File: config.mk
export PLATFORM = ihp-sg13g2
export DESIGN_NAME = ks_nibble_seq_adder_flat
export DESIGN_NICKNAME = d
export VERILOG_FILES = /design/src/rtl/ks_nibble_seq_adder_if.sv /design/src/rtl/ks_nibble_seq_adder.sv /design/src/flat_wrapper.sv
export SDC_FILE = /design/constraint.sdc
export NUM_CORES = 1
export LEC_CHECK = 0
export ABC_AREA = 0
export BUFFER_PORTS_ARGS = -buffer_cell sg13g2_buf_2
export CORE_ASPECT_RATIO = 1.1
export CORE_UTILIZATION = 52
export DETAILED_ROUTE_END_ITERATION = 16
export PLACE_DENSITY = 0.84
export SETUP_SLACK_MARGIN = 0.3
export SLEW_MARGIN = 20
export SYNTH_ARGS = -nofsm -noshare
export SYNTH_HDL_FRONTEND = slang
export SYNTH_SLANG_ARGS = --single-unit
File: constraint.sdc
create_clock -name clk -period 1.24 [get_ports clk]
set_input_delay 0.372 -clock clk [delete_from_list [all_inputs] [get_ports clk]]
set_output_delay 0.372 -clock clk [all_outputs]
set_load 0.01 [all_outputs]
File: src/rtl/ks_nibble_seq_adder_if.sv
//==============================================================================
// Module   : ks_nibble_seq_adder_if
// Purpose  : Operand/result handshakes and 4-bit adder bus of the nibble adder.
//            Optional macro: KS_NIBBLE_SEQ_OVERFLOW_EN (adds out_ovf).
// Revision : 1.0  initial release
//==============================================================================
`default_nettype none

interface ks_nibble_seq_adder_if #(
    parameter int WIDTH = 16
);
    logic             in_valid;
    logic             in_ready;
    logic [WIDTH-1:0] in_a;
    logic [WIDTH-1:0] in_b;
    logic             in_cin;

    logic [3:0]       add_a;
    logic [3:0]       add_b;
    logic             add_cin;
    logic [3:0]       add_sum;
    logic             add_cout;

    logic             out_valid;
    logic             out_ready;
    logic [WIDTH-1:0] out_sum;
    logic             out_cout;
    logic             busy;
`ifdef KS_NIBBLE_SEQ_OVERFLOW_EN
    logic             out_ovf;
`endif

    // The sequencer side: consumes operands and adder results, produces the sum.
    modport slave (
        input  in_valid, in_a, in_b, in_cin, add_sum, add_cout, out_ready,
        output in_ready, add_a, add_b, add_cin, out_valid, out_sum, out_cout, busy
`ifdef KS_NIBBLE_SEQ_OVERFLOW_EN
        , output out_ovf
`endif
    );

    modport master (
        output in_valid, in_a, in_b, in_cin, add_sum, add_cout, out_ready,
        input  in_ready, add_a, add_b, add_cin, out_valid, out_sum, out_cout, busy
`ifdef KS_NIBBLE_SEQ_OVERFLOW_EN
        , input out_ovf
`endif
    );
endinterface

`default_nettype wire

File: src/rtl/ks_nibble_seq_adder.sv
//==============================================================================
// Module   : ks_nibble_seq_adder
// Purpose  : WIDTH-bit adder built by streaming 4-bit slices, LSB first,
//            through an external 4-bit Kogge-Stone adder.
//            Optional macro: KS_NIBBLE_SEQ_OVERFLOW_EN (signed overflow flag).
// Revision : 1.0  initial release
//==============================================================================
`default_nettype none

module ks_nibble_seq_adder #(
    parameter int WIDTH = 16
) (
    input wire                    clk,
    input wire                    rst_n,
    ks_nibble_seq_adder_if.slave  bus
);

    localparam int NSLICE = WIDTH / 4;
    localparam int IDX_W  = (NSLICE > 1) ? $clog2(NSLICE) : 1;
    localparam logic [IDX_W-1:0] LAST_IDX = IDX_W'(NSLICE - 1);

    typedef enum logic [1:0] {
        S_IDLE = 2'd0,
        S_RUN  = 2'd1,
        S_DONE = 2'd2
    } state_t;

    state_t           state_q, state_d;
    logic [WIDTH-1:0] a_q, a_d;
    logic [WIDTH-1:0] b_q, b_d;
    logic [WIDTH-1:0] result_q, result_d;
    logic             carry_q, carry_d;
    logic             cout_q, cout_d;
    logic [IDX_W-1:0] idx_q, idx_d;
`ifdef KS_NIBBLE_SEQ_OVERFLOW_EN
    logic             ovf_q, ovf_d;
`endif

    logic             in_ready_w;
    logic             out_valid_w;
    logic             busy_w;
    logic [3:0]       add_a_w;
    logic [3:0]       add_b_w;
    logic             add_cin_w;
    logic             last_slice_w;

    logic [3:0] a_slice [NSLICE];
    logic [3:0] b_slice [NSLICE];

    generate
        for (genvar g = 0; g < NSLICE; g++) begin : g_slice
            assign a_slice[g] = a_q[4*g +: 4];
            assign b_slice[g] = b_q[4*g +: 4];
        end
    endgenerate

    assign last_slice_w = (idx_q == LAST_IDX);

    always_ff @(posedge clk or negedge rst_n) begin
        if (!rst_n) begin
            state_q  <= S_IDLE;
            a_q      <= '0;
            b_q      <= '0;
            result_q <= '0;
            carry_q  <= 1'b0;
            cout_q   <= 1'b0;
            idx_q    <= '0;
`ifdef KS_NIBBLE_SEQ_OVERFLOW_EN
            ovf_q    <= 1'b0;
`endif
        end else begin
            state_q  <= state_d;
            a_q      <= a_d;
            b_q      <= b_d;
            result_q <= result_d;
            carry_q  <= carry_d;
            cout_q   <= cout_d;
            idx_q    <= idx_d;
`ifdef KS_NIBBLE_SEQ_OVERFLOW_EN
            ovf_q    <= ovf_d;
`endif
        end
    end

    always_comb begin
        state_d     = state_q;
        a_d         = a_q;
        b_d         = b_q;
        result_d    = result_q;
        carry_d     = carry_q;
        cout_d      = cout_q;
        idx_d       = idx_q;
`ifdef KS_NIBBLE_SEQ_OVERFLOW_EN
        ovf_d       = ovf_q;
`endif
        in_ready_w  = 1'b0;
        out_valid_w = 1'b0;
        busy_w      = 1'b0;
        add_a_w     = 4'h0;
        add_b_w     = 4'h0;
        add_cin_w   = 1'b0;

        case (state_q)
            S_IDLE: begin
                in_ready_w = 1'b1;
                if (bus.in_valid) begin
                    a_d     = bus.in_a;
                    b_d     = bus.in_b;
                    carry_d = bus.in_cin;
                    idx_d   = '0;
                    state_d = S_RUN;
                end
            end

            S_RUN: begin
                busy_w    = 1'b1;
                add_a_w   = a_slice[idx_q];
                add_b_w   = b_slice[idx_q];
                add_cin_w = carry_q;
                for (int i = 0; i < NSLICE; i++) begin
                    if (idx_q == IDX_W'(i)) begin
                        result_d[4*i +: 4] = bus.add_sum;
                    end
                end
                carry_d = bus.add_cout;
                if (last_slice_w) begin
                    cout_d  = bus.add_cout;
`ifdef KS_NIBBLE_SEQ_OVERFLOW_EN
                    // Same-sign operands whose sum flips sign have overflowed.
                    ovf_d   = (a_q[WIDTH-1] == b_q[WIDTH-1]) &&
                              (bus.add_sum[3] != a_q[WIDTH-1]);
`endif
                    idx_d   = '0;
                    state_d = S_DONE;
                end else begin
                    idx_d = idx_q + IDX_W'(1);
                end
            end

            S_DONE: begin
                busy_w      = 1'b1;
                out_valid_w = 1'b1;
                if (bus.out_ready) begin
                    state_d = S_IDLE;
                end
            end

            default: begin
                state_d = S_IDLE;
            end
        endcase
    end

    assign bus.in_ready  = in_ready_w;
    assign bus.out_valid = out_valid_w;
    assign bus.busy      = busy_w;
    assign bus.add_a     = add_a_w;
    assign bus.add_b     = add_b_w;
    assign bus.add_cin   = add_cin_w;
    assign bus.out_sum   = result_q;
    assign bus.out_cout  = cout_q;
`ifdef KS_NIBBLE_SEQ_OVERFLOW_EN
    assign bus.out_ovf   = ovf_q;
`endif

endmodule

`default_nettype wire

File: src/flat_wrapper.sv
// flat-port wrapper written by rule: the top's interface ports become plain ports
module ks_nibble_seq_adder_flat 
#(
    parameter int WIDTH = 16
)
  (clk, rst_n, bus_in_valid, bus_in_a, bus_in_b, bus_in_cin, bus_add_sum, bus_add_cout, bus_out_ready, bus_in_ready, bus_add_a, bus_add_b, bus_add_cin, bus_out_valid, bus_out_sum, bus_out_cout, bus_busy);
  ks_nibble_seq_adder_if #(.WIDTH(WIDTH)) bus_i ();
  input wire clk;
  input wire rst_n;
  input wire logic [$bits(bus_i.in_valid)-1:0] bus_in_valid;
  input wire logic [$bits(bus_i.in_a)-1:0] bus_in_a;
  input wire logic [$bits(bus_i.in_b)-1:0] bus_in_b;
  input wire logic [$bits(bus_i.in_cin)-1:0] bus_in_cin;
  input wire logic [$bits(bus_i.add_sum)-1:0] bus_add_sum;
  input wire logic [$bits(bus_i.add_cout)-1:0] bus_add_cout;
  input wire logic [$bits(bus_i.out_ready)-1:0] bus_out_ready;
  output wire logic [$bits(bus_i.in_ready)-1:0] bus_in_ready;
  output wire logic [$bits(bus_i.add_a)-1:0] bus_add_a;
  output wire logic [$bits(bus_i.add_b)-1:0] bus_add_b;
  output wire logic [$bits(bus_i.add_cin)-1:0] bus_add_cin;
  output wire logic [$bits(bus_i.out_valid)-1:0] bus_out_valid;
  output wire logic [$bits(bus_i.out_sum)-1:0] bus_out_sum;
  output wire logic [$bits(bus_i.out_cout)-1:0] bus_out_cout;
  output wire logic [$bits(bus_i.busy)-1:0] bus_busy;
  assign bus_i.in_valid = bus_in_valid;
  assign bus_i.in_a = bus_in_a;
  assign bus_i.in_b = bus_in_b;
  assign bus_i.in_cin = bus_in_cin;
  assign bus_i.add_sum = bus_add_sum;
  assign bus_i.add_cout = bus_add_cout;
  assign bus_i.out_ready = bus_out_ready;
  assign bus_in_ready = bus_i.in_ready;
  assign bus_add_a = bus_i.add_a;
  assign bus_add_b = bus_i.add_b;
  assign bus_add_cin = bus_i.add_cin;
  assign bus_out_valid = bus_i.out_valid;
  assign bus_out_sum = bus_i.out_sum;
  assign bus_out_cout = bus_i.out_cout;
  assign bus_busy = bus_i.busy;
  ks_nibble_seq_adder #(.WIDTH(WIDTH)) u_core (.clk(clk), .rst_n(rst_n), .bus(bus_i));
endmodule
=== Word level (Yosys, flattened, before mapping) ===
Cells that the tools add are included.

* Register bits: 54
* Input port bits: 42
* Output and inout bits: 29

* Add/sub/neg operators: 1
* Order comparisons: 1
* Equality and inequality tests: 8
* Mux-type cells: 21
* Bitwise operators: 1
* Reduce and logical (&&, ||, !) cells: 11

{| class="wikitable"
|+ Operator list
! kind !! number
|-
| 2-to-1 mux 4 bit || 6
|-
| binary-select mux 4 bit (select 2 bit) || 2
|-
| AND reduction 2 bit || 6
|-
| 2-to-1 mux 2 bit || 5
|-
| == test 2 bit, second input constant || 3
|-
| case mux 2 bit (3 select lines) || 1
|-
| 2-to-1 mux 1 bit || 5
|-
| == test 2 x 1 -> 1 bit, second input constant || 2
|-
| zero test 2 bit || 2
|-
| inequality test 2 bit, second input constant || 2
|-
| case mux 2 bit (2 select lines) || 1
|-
| greater-or-equal comparator 3 bit, second input constant || 1
|-
| inverter 2 -> 3 bit || 1
|-
| AND reduction 3 bit || 1
|-
| adder 2 x 1 -> 2 bit, second input constant || 1
|-
| inequality test 2 x 1 -> 1 bit, second input constant || 1
|-
| case mux 1 bit (2 select lines) || 1
|-
| nonzero test 2 bit || 1
|-
| OR reduction 2 bit || 1
|}

=== Logic depth before layout (Yosys ltp) ===
Gate-level depths: netlist of run 1.

* Depth in word-level cells: 5
* Mapped depth: 4
* Mapped depth without buffers: 3

=== Worst setup path after synthesis of run 1 ===
OpenSTA, ideal clock, no wires.

* Kind: register -> output
* Start: reg u_core.state_q[0]
* End: out bus_add_a[0]
* Arrival: 0.725 ns
* Required time: 0.868 ns
* Path slack: 0.143 ns
* Cell stages (with the launch flop): 5
* Cells stage by stage: dfrbpq_1 > nor2b_2 > nand2b_1 > buf_1 > o21ai_1

* Word-level cells in the longest chain between the ends: 2

{| class="wikitable"
|+ Ends and longest elaborated chain
! item !! RTL line !! text
|-
| from (decl) || ks_nibble_seq_adder.sv:28 || <nowiki>state_t state_q, state_d;</nowiki>
|-
| from (signal assigned) || ks_nibble_seq_adder.sv:72 || <nowiki>state_q <= state_d;</nowiki>
|-
| == test 2 x 1 -> 1 bit || ks_nibble_seq_adder.sv:103 || <nowiki>case (state_q)</nowiki>
|-
| 2-to-1 mux 4 bit || ks_nibble_seq_adder.sv:103 ||
|-
| to (decl) || flat_wrapper.sv:18 || <nowiki>output wire logic [$bits(bus_i.add_a)-1:0] bus_add_a;</nowiki>
|}

Every way passes these cells.

=== Final worst setup path of run 1 ===
* Start: reg u_core.idx_q[1]
* End: out bus_add_b[2]

* Word-level cells in the longest chain between the ends: 5

{| class="wikitable"
|+ Ends and longest elaborated chain
! item !! RTL line !! text
|-
| from (decl) || ks_nibble_seq_adder.sv:34 || <nowiki>logic [IDX_W-1:0] idx_q, idx_d;</nowiki>
|-
| from (signal assigned) || ks_nibble_seq_adder.sv:78 || <nowiki>idx_q <= idx_d;</nowiki>
|-
| inverter 2 -> 3 bit (implied by the code) || ks_nibble_seq_adder.sv:118 || <nowiki>add_b_w = b_slice[idx_q];</nowiki>
|-
| binary-select mux 4 bit (select 2 bit) || ks_nibble_seq_adder.sv:118 ||
|-
| 2-to-1 mux 4 bit (implied by the code) (2 in series) || ks_nibble_seq_adder.sv:118 ||
|-
| 2-to-1 mux 4 bit || ks_nibble_seq_adder.sv:103 ||
|-
| to (decl) || flat_wrapper.sv:19 || <nowiki>output wire logic [$bits(bus_i.add_b)-1:0] bus_add_b;</nowiki>
|}

Every way passes these cells. The select of a mux whose other input is x is not followed.

==> impl_metrics.ini, run 1 <==
[setup_path]
rr_worst_depth = 13
worstSetupStartpointType = flop
critPathMaxFanout = 6
critPathRequiredTime_ps = 870
crit_path_start = u_core.idx_q[1]$_DFFE_PN0P_
critical_path_arrival_ps = 970
timing.reg2reg.setup_slack_ps = -60
worst_r2r_endpoint = u_core.state_q[1]$_DFFE_PN0P_
timing.critical_path.to = bus_add_b[2]
worstSetupEndpointType = primary output
path_type_of_the_worst_setup_path = reg -> out
critical_path.reg2reg.startpoint = u_core.state_q[0]$_DFFE_PN0P_

[timing]
timing.clock.skew_ps = 3.474
final.min_clock_period_ps = 1340
hold_slack_ps = 320.6
slew_headroom_pct = 91.15
final_hold_viol_count = 0
worstMarginPinSlew_ps = 222.0
drv_slew = 0
max_clock_freq_mhz = 746.1
layout_setup_ws_ps = -100.3
max_fanout_violation_count = 0
layout_worst_path_cycle_share_pct = 108.1
grt_setup_unrepaired = yes
setup_viol = 11

[pwr]
power_frac_comb_pct = 39.4
power_frac_seq_pct = 52.4
power_frac_clock_pct = 8.2
power_switching_share_pct = 23.75
report.power.total_uw = 7474
peakVddDrop_uv = 14560
leakagePower_uw = 0.1903
power-per-cell-area_nw_per_um2 = 1260
cell_internal_pwr_uw = 5698
net-switching-power_uw = 1775

[detailed_routing]
first_pass_iteration_count_of_the_detailed_router = 4
initialDrtViolationCount = 115
wl_per_cell_um = 27.07
detail_route.vias_per_cell = 5.447
totalWireLength_um = 8609
ant_nets = 0
via_count = 1732
drcViolationCount = 0

[floorplan]
chipWidth_um = 122.3
core-area_um2 = 8210
floorplan.initialDensity_pct = 53.13
floorplan.die.height_um = 131.1
io-pin-count = 71
num_tap_cells = 0
placement_rows = 25
die_area_um2 = 16030

[placement]
port_buffers = 70
detailedPlacementHpwl_um = 6340
placed_cells_incl_taps = 273
dp_slack_ps = 42.48
place_congestion = 0.5263
placement.cell_area_um2 = 5158

[finish]
final_common_cell = buf_2
num-nets-final = 360
n_antenna_cell = 0
multiInputGateArea_um2 = 1622
area_taken_by_flip_flops_and_latches_um2 = 2660
final_cells = 318
n_fill_cell = 371
final_cell_mix = buf_2, mux2_1, dfrbpq_1
final_design_area_no_fill_um2 = 5933
drive_gt1_share_pct = 41.82
areaGrowthSynthToFinish_pct = 36.02

[clocking]
htree_levels = 3
worst_skew_pair.late_latency_ps = 230
tritoncts.num_buffers = 9
tritoncts = built
clkTransAtPathRegs_ps = 50
numClockSinks = 54
cts_root_buffer = buf_4
clk_path_buf_depth = 2

[synth]
mappedNetlistNets = 224
synthCells = 182
yosys.cell_types.count = 24
synth-simple-area-share_pct = 8.403
synth-xor-area-share_pct = 0
synth-seq-area-share_pct = 60.65
yosys_warnings = 1
synth_seq_cells = 54
synthesis.area_per_instance_um2 = 23.97
dominant_combinational_cell_family_by_area_after_synthesis = multiplexers
synthesized_cell_area_um2 = 4362
yosys-mux-area-fraction_pct = 23.71
post_synthesis_compound_gate_area_fraction_pct = 4.368

[global_route]
gr-usage-all-layers_pct = 7.331
overflow = 0
grt_start_max_net_pins = 9
first_global_vias = 1881
grt_first_pass_wirelength_um = 12790
grt_antenna_before_repair = 0

[flow_run]
max_cap_violations = 0

[hold_path]
timing.hold.worst_path_depth = 1
hold_path_class = reg -> reg

[run_status]
violations = negative setup slack
outcome = complete, but fails checks
-- metal layers --
metal   vias to the layer above  share of wire [%]  GRT usage (%)  wire length, um
Metal4                        0                2.6              0              223
Metal3                       30                 42          11.28             3636
Metal1                      954                  -              -                -
Metal5                        -                  0              0                0
Metal2                      748                 55          18.69             4749
-- power by group through the flow --
stage          combinational [uW]  clock, uW  sequential, uW
2_1_floorplan                1500          0            3880
4_1_cts                      2720        636            3910
3_3_place_gp                 2260          0            3910
6_report                     2940        613            3920
5_1_grt                      3160        706            4000
3_5_place_dp                 2320          0            3930
-- synth_stat cells --
master | instances | area (um^2)
nor2_1 | 4 | 29.03
nor2_2 | 2 | 21.77
nand2_1 | 2 | 14.52
a221oi_1 | 1 | 14.52
and2_1 | 8 | 72.58
o21ai_1 | 10 | 90.72
nand3_1 | 1 | 9.072
nand2_2 | 1 | 10.89
dfrbpq_1 | 54 | 2645
buf_2 | 1 | 9.072
nand3b_1 | 3 | 38.10
mux2_1 | 57 | 1034
nor2b_1 | 1 | 9.072
nand2b_1 | 11 | 99.79
inv_2 | 1 | 7.258
a21oi_1 | 8 | 72.58
inv_1 | 4 | 21.77
nor4_1 | 1 | 10.89
a21o_1 | 1 | 12.70
nor3_2 | 1 | 16.33
or2_2 | 2 | 21.77
nor2b_2 | 1 | 12.70
buf_4 | 5 | 72.58
buf_1 | 2 | 14.52
-- area by class of cell --
type / instances / area share [%]
Sequential cell: 54 / 44.83
Clock inverter: 2 / 0.1835
Inverter: 5 / 0.6422
Clock buffer: 9 / 2.202
Timing Repair Buffer: 133 / 24.80
Multi-Input combinational cell: 115 / 27.34
-- worst min-delay path by stage --
stage	from	end	slack (ps)
5_1_grt	bus_in_a[12]	u_core.a_q[12]$_DFFE_PN0P_	300
3_5_place_dp	u_core.carry_q$_DFFE_PN0P_	u_core.carry_q$_DFFE_PN0P_	310
3_3_place_gp	u_core.carry_q$_DFFE_PN0P_	u_core.carry_q$_DFFE_PN0P_	300
4_1_cts	bus_in_a[12]	u_core.a_q[12]$_DFFE_PN0P_	320
2_1_floorplan	u_core.carry_q$_DFFE_PN0P_	u_core.carry_q$_DFFE_PN0P_	280
6_report	u_core.bus.out_sum[5]$_DFFE_PN0P_	u_core.bus.out_sum[5]$_DFFE_PN0P_	320
-- registers in the layout, summed over array words and instances, names as in the netlist --
| signal | flops |
|---|---|
| u_core.bus.out_cout | 1 |
| u_core.carry_q | 1 |
| u_core.idx_q | 2 |
| u_core.bus.out_sum | 16 |
| u_core.a_q | 16 |
| u_core.state_q | 2 |
| u_core.b_q | 16 |
-- kinds of logic (layout without fill, tap and decap cells) --
logic type	after synthesis	in the layout
DFF	54	54
muxes	57	57
AOI/OAI and AO/OA	20	20
and+or+nand+nor	38	38
buffers and inverters	13	149
-- stage by stage --
step	utilization, %	setup TNS [ps]
floorplan	-	0
global placement	62.83	0
detailed placement	62.83	0
CTS	69.61	-845.2
global route	72.27	-1762
finish	72.27	-721.8
-- worst max-delay path, stage by stage, from the launching register on --
cell	delay, ps
dfrbpq_2	260
buf_8	110
mux2_1	150
nand2b_1	50
o21ai_1	60
buf_2	100
-- what timing repair did --
action | 4_1_cts | 5_1_grt
endpoints found under the setup margin | 53 | 69
hold buffers | 0 | 0
setup buffers | 24 | 10
pin swaps | 4 | 5
gates resized for setup | 32 | 27
No activity file was read; power rests on OpenSTA's default activity.
==> run 2: changes to the inputs <==
- PLACE_DENSITY: 0.84 -> 0.81
- SKIP_LAST_GASP: default -> 1
==> run 2 against run 1 <==
Net effect: the flow still finishes with violations (negative setup slack); setup slack got worse by 16 ps; critical path depth unchanged; critical endpoint is now bus_add_a[3]; non-clock buffer count decreased by 22; sequential cell count unchanged; largest cell class unchanged; cell area decreased by 6.7%; clock skew increased by 0.50 ps; via count decreased by 3.0%; critical path type unchanged; final cell count decreased by 5.3%; core utilization decreased by 4.8 points.
==> impl_metrics.ini, run 2 (synthesis results as in run 1) <==
[run_status]
outcome = complete, but fails checks
violations = negative setup slack

[timing]
final_hold_viol_count = 0
layout_worst_path_cycle_share_pct = 109.4
max_clock_freq_mhz = 737.0
max_fanout_violation_count = 0
worstMarginPinSlew_ps = 223.4
setup_viol = 17
final.min_clock_period_ps = 1357
drv_slew = 0
grt_setup_unrepaired = yes
timing.clock.skew_ps = 3.976
slew_headroom_pct = 91.09
hold_slack_ps = 310.2
layout_setup_ws_ps = -116.8

[detailed_routing]
first_pass_iteration_count_of_the_detailed_router = 4
via_count = 1680
wl_per_cell_um = 26.64
drcViolationCount = 0
detail_route.vias_per_cell = 5.581
ant_nets = 0
totalWireLength_um = 8018
initialDrtViolationCount = 75

[finish]
areaGrowthSynthToFinish_pct = 26.91
final_cells = 301
n_antenna_cell = 0
area_taken_by_flip_flops_and_latches_um2 = 2654
multiInputGateArea_um2 = 1600
final_core_density_pct = 67.43
n_fill_cell = 397
drive_gt1_share_pct = 37.87
num-nets-final = 338
final_common_cell = buf_2
final_cell_mix = buf_2, mux2_1, dfrbpq_1

[floorplan]
num_tap_cells = 0
io-pin-count = 71
placement_rows = 25
floorplan.die.height_um = 131.1
die_area_um2 = 16030
chipWidth_um = 122.3
core-area_um2 = 8210
floorplan.initialDensity_pct = 53.13

[clocking]
numClockSinks = 54
cts_root_buffer = buf_4
tritoncts.num_buffers = 9
worst_skew_pair.late_latency_ps = 230
htree_levels = 3
clkTransAtPathRegs_ps = 50
clk_path_buf_depth = 2
tritoncts = built

[global_route]
grt_start_max_net_pins = 9
first_global_vias = 1807
grt_antenna_before_repair = 0
grt_first_pass_wirelength_um = 12110
overflow = 0
gr-usage-all-layers_pct = 6.962

[pwr]
report.power.total_uw = 7131
power-per-cell-area_nw_per_um2 = 1288
peakVddDrop_uv = 14620
leakagePower_uw = 0.2059

[setup_path]
worstPathCellList = nor2b_2, nand2b_1, buf_4, o21ai_1, buf_2
worstSetupEndpointType = primary output
timing.critical_path.max_delay_family = buffers and inverters
path_type_of_the_worst_setup_path = reg -> out
critPathMaxFanout = 8
critical_path_arrival_ps = 980
worstSetupStartpointType = flop
worst-path-buf-inv = 2
critPathRequiredTime_ps = 870
cp_slowest_cell = dfrbpq_2
cp_peak_stage_delay_ps = 200

[placement]
port_buffers = 70
dp_slack_ps = 31.71
place_congestion = 0.5397
placed_cells_incl_taps = 271
detailedPlacementHpwl_um = 6351

[flow_run]
max_cap_violations = 0

[hold_path]
hold_path_class = reg -> reg
## run 2: worst paths after layout
check / from / endpoint / slack, ps / cells past startpoint
min in group asynchronous: rst_n / u_core.b_q[11]$_DFFE_PN0P_ / 370 / 1
max in group asynchronous: rst_n / u_core.state_q[0]$_DFFE_PN0P_ / 580 / 2
worst max-delay path: u_core.state_q[0]$_DFFE_PN0P_ / bus_add_a[3] / -120 / 5
worst min register to register: u_core.carry_q$_DFFE_PN0P_ / u_core.carry_q$_DFFE_PN0P_ / 310 / 2
worst max register to register: u_core.state_q[1]$_DFFE_PN0P_ / u_core.bus.out_sum[5]$_DFFE_PN0P_ / -10 / 10
worst min-delay path: u_core.carry_q$_DFFE_PN0P_ / u_core.carry_q$_DFFE_PN0P_ / 310 / 2
## run 2: metal layers
metal | vias to the layer above | GRT usage, % | wire length (um)
Metal4 | 0 | 0.2255 | 173
Metal1 | 913 | - | -
Metal3 | 32 | 10.22 | 3278
Metal2 | 735 | 18.12 | 4567
Metal5 | - | 0 | 0
## run 2: layout make-up
class,count,area share [%]
repair buffers,111,19.40
clock inverters,2,0.1967
flip-flops and latches,54,47.95
multi-input cells,115,28.91
clock buffers,14,3.015
inverters,5,0.5244
## run 2: stage by stage
| stage | area [um^2] | TNS [ps] |
|---|---|---|
| after floorplan | 4365 | 0 |
| after global placement | 5157 | 0 |
| after detailed placement | 5157 | 0 |
| after CTS | 5465 | -700.6 |
| after global routing | 5536 | -2118 |
| final | 5536 | -816.9 |
## run 2: repair_timing
action,4_1_cts,5_1_grt
cloned,0,0
setup buffers,11,3
hold buffers,0,0
setup endpoints to repair,42,54
resized for setup,15,5
pin swaps,1,3
## run 2: worst min-delay path, stage by stage, from the launching register on
cell and delay (ps):
dfrbpq_1 180, inv_1 40, a221oi_1 60
## run 2: where the power goes
part	switching (uW)	internal [uW]	total (uW)
registers	307	3570	3880
clock network	367	318	684
logic	1010	1560	2570
total	1680	5450	7130
==> run 3: changes to the inputs <==
==> constraint.sdc (replaced) <==
create_clock -name clk -period 1.24 [get_ports clk]
set_input_delay 0.062 -clock clk [delete_from_list [all_inputs] [get_ports clk]]
set_output_delay 0.062 -clock clk [all_outputs]
set_load 0.01 [all_outputs]
==> run 3 against run 2 <==
Net effect: the flow now finishes without violations; critical path type unchanged; register-to-register slack improved by 250 ps; maximum frequency grew 30%; core utilization rose by 1.3 points.
==> impl_metrics.ini, run 3 (synthesis results as in run 1) <==
[setup_path]
critPathRequiredTime_ps = 1180
worstSetupStartpointType = flop
cp_peak_stage_delay_ps = 210
critical_path_arrival_ps = 980
worstPathCellList = nand3b_1, buf_2, nand2b_1, o21ai_1, buf_2
timing.reg2reg.setup_slack_ps = 240
cp_slowest_cell = dfrbpq_2
path_type_of_the_worst_setup_path = reg -> out
critical-path-top-cell-by-count = buf_2
critPathMaxFanout = 5
worstSetupEndpointType = primary output

[clocking]
clk_path_buf_depth = 2
tritoncts.num_buffers = 9
cts_root_buffer = buf_4
clkTransAtPathRegs_ps = 50
worst_skew_pair.late_latency_ps = 230
htree_levels = 3
numClockSinks = 54
tritoncts = built

[floorplan]
chipWidth_um = 122.3
placement_rows = 25
io-pin-count = 71
floorplan.die.height_um = 131.1
num_tap_cells = 0
die_area_um2 = 16030
core-area_um2 = 8210
floorplan.initialDensity_pct = 53.13

[detailed_routing]
dr_wl_metal3_um = 3224
detailroute.wirelength.metal4_um = 251
initialDrtViolationCount = 94
totalWireLength_um = 7917
wl_per_cell_um = 26.30
first_pass_iteration_count_of_the_detailed_router = 4
ant_nets = 0
routedLengthmetal2_um = 4442
detail_route.vias_per_cell = 5.518
drcViolationCount = 0
via_count = 1661

[timing]
worstMarginPinSlew_ps = 212.5
timing.clock.skew_ps = 5.075
slew_headroom_pct = 91.53
max_clock_freq_mhz = 959.5
fin_tns_setup_ps = 0
max_fanout_violation_count = 0
final.min_clock_period_ps = 1042
setup_viol = 0
final_hold_viol_count = 0
layout_worst_path_cycle_share_pct = 84.05
drv_slew = 0
grt_setup_unrepaired = yes

[global_route]
grt_antenna_before_repair = 0
grt_start_max_net_pins = 9
first_global_vias = 1807
overflow = 0
grt_first_pass_wirelength_um = 12040
gr-usage-all-layers_pct = 6.835

[finish]
n_antenna_cell = 0
areaGrowthSynthToFinish_pct = 29.28
final_common_cell = buf_2
final_core_density_pct = 68.69
n_fill_cell = 376
final_cell_mix = buf_2, mux2_1, dfrbpq_1
num-nets-final = 343
drive_gt1_share_pct = 37.87
final_cells = 301

[run_status]
outcome = finished, final reports clean

[pwr]
power_switching_share_pct = 23.47
power_frac_clock_pct = 8.7
power_frac_seq_pct = 53.7
power_frac_comb_pct = 37.6
leakagePower_uw = 0.2059
peakVddDrop_uv = 8562
power-per-cell-area_nw_per_um2 = 1276
cell_internal_pwr_uw = 5507
net-switching-power_uw = 1688

[placement]
place_congestion = 0.5458
detailedPlacementHpwl_um = 6176
port_buffers = 70
placed_cells_incl_taps = 269

[flow_run]
max_cap_violations = 0

[hold_path]
hold_path_class = in -> reg
-- run 3: cell count changes in the layout (fill, tap and decap cells not counted), sizes merged --
| cell | change |
|---|---|
| buf | -1 |
| dlygate4sd3 | +1 |
-- run 3: worst max-delay path, delay by kind of cell (launching register included) --
family	cells	cell delay, ps
compound gates	1	60
flops	1	210
buf+inv	2	260
simple gates	2	230
-- run 3: final timing paths --
| check | startpoint | end | cells after the start |
|---|---|---|---|
| setup reg to reg | u_core.state_q[1]$_DFFE_PN0P_ | u_core.a_q[10]$_DFFE_PN0P_ | 8 |
| hold / removal | bus_in_b[1] | u_core.b_q[1]$_DFFE_PN0P_ | 2 |
| max in group asynchronous | rst_n | u_core.b_q[10]$_DFFE_PN0P_ | 3 |
| setup / recovery | u_core.state_q[0]$_DFFE_PN0P_ | bus_add_b[0] | 5 |
| hold reg to reg | u_core.carry_q$_DFFE_PN0P_ | u_core.carry_q$_DFFE_PN0P_ | 2 |
| min in group asynchronous | rst_n | u_core.a_q[7]$_DFFE_PN0P_ | 2 |
-- run 3: timing repair --
action,CTS,global route
endpoints found under the hold margin,0,1
pin swaps,7,6
hold buffers,0,1
endpoints found under the setup margin,50,57
gates resized for setup,24,16
setup buffers,10,10
-- run 3: cell type report --
| cell class | count | area, um^2 | share of cell area [%] |
|---|---|---|---|
| sequential | 54 | 2653 | 47.04 |
| clock buffer | 9 | 130.6 | 2.317 |
| clock inverter | 2 | 10.89 | 0.1931 |
| timing repair buffer | 116 | 1210 | 21.46 |
| multi-input combinational | 115 | 1606 | 28.47 |
| inverter | 5 | 29.03 | 0.5148 |
-- run 3: power by group through the flow --
stage	Clock, uW	Sequential (uW)	Combinational, uW
finish	623	3870	2700
global route	691	3950	2940
CTS	635	3880	2430
detailed placement	0	3920	2250
global placement	0	3900	2210
floorplan	0	3870	1490
-- run 3: layer usage --
layer	global-route usage (%)	up-vias	part of all wire [%]
Metal4	0.2818	0	3.2
Metal2	17.78	714	56
Metal3	9.993	30	41
Metal5	0	-	0
Metal1	-	917	-
-- run 3: stage by stage --
step	hold slack [ps]	setup WS (ps)	cell area [um^2]	total power, uW
after detailed placement	254.8	208.9	5084	6164
after CTS	12.35	193.1	5385	6948
after global routing	0.6657	94.27	5639	7578
after global placement	252.7	252.8	5084	6111
after floorplan	159.0	347.9	4362	5368
final	22.87	197.8	5639	7195
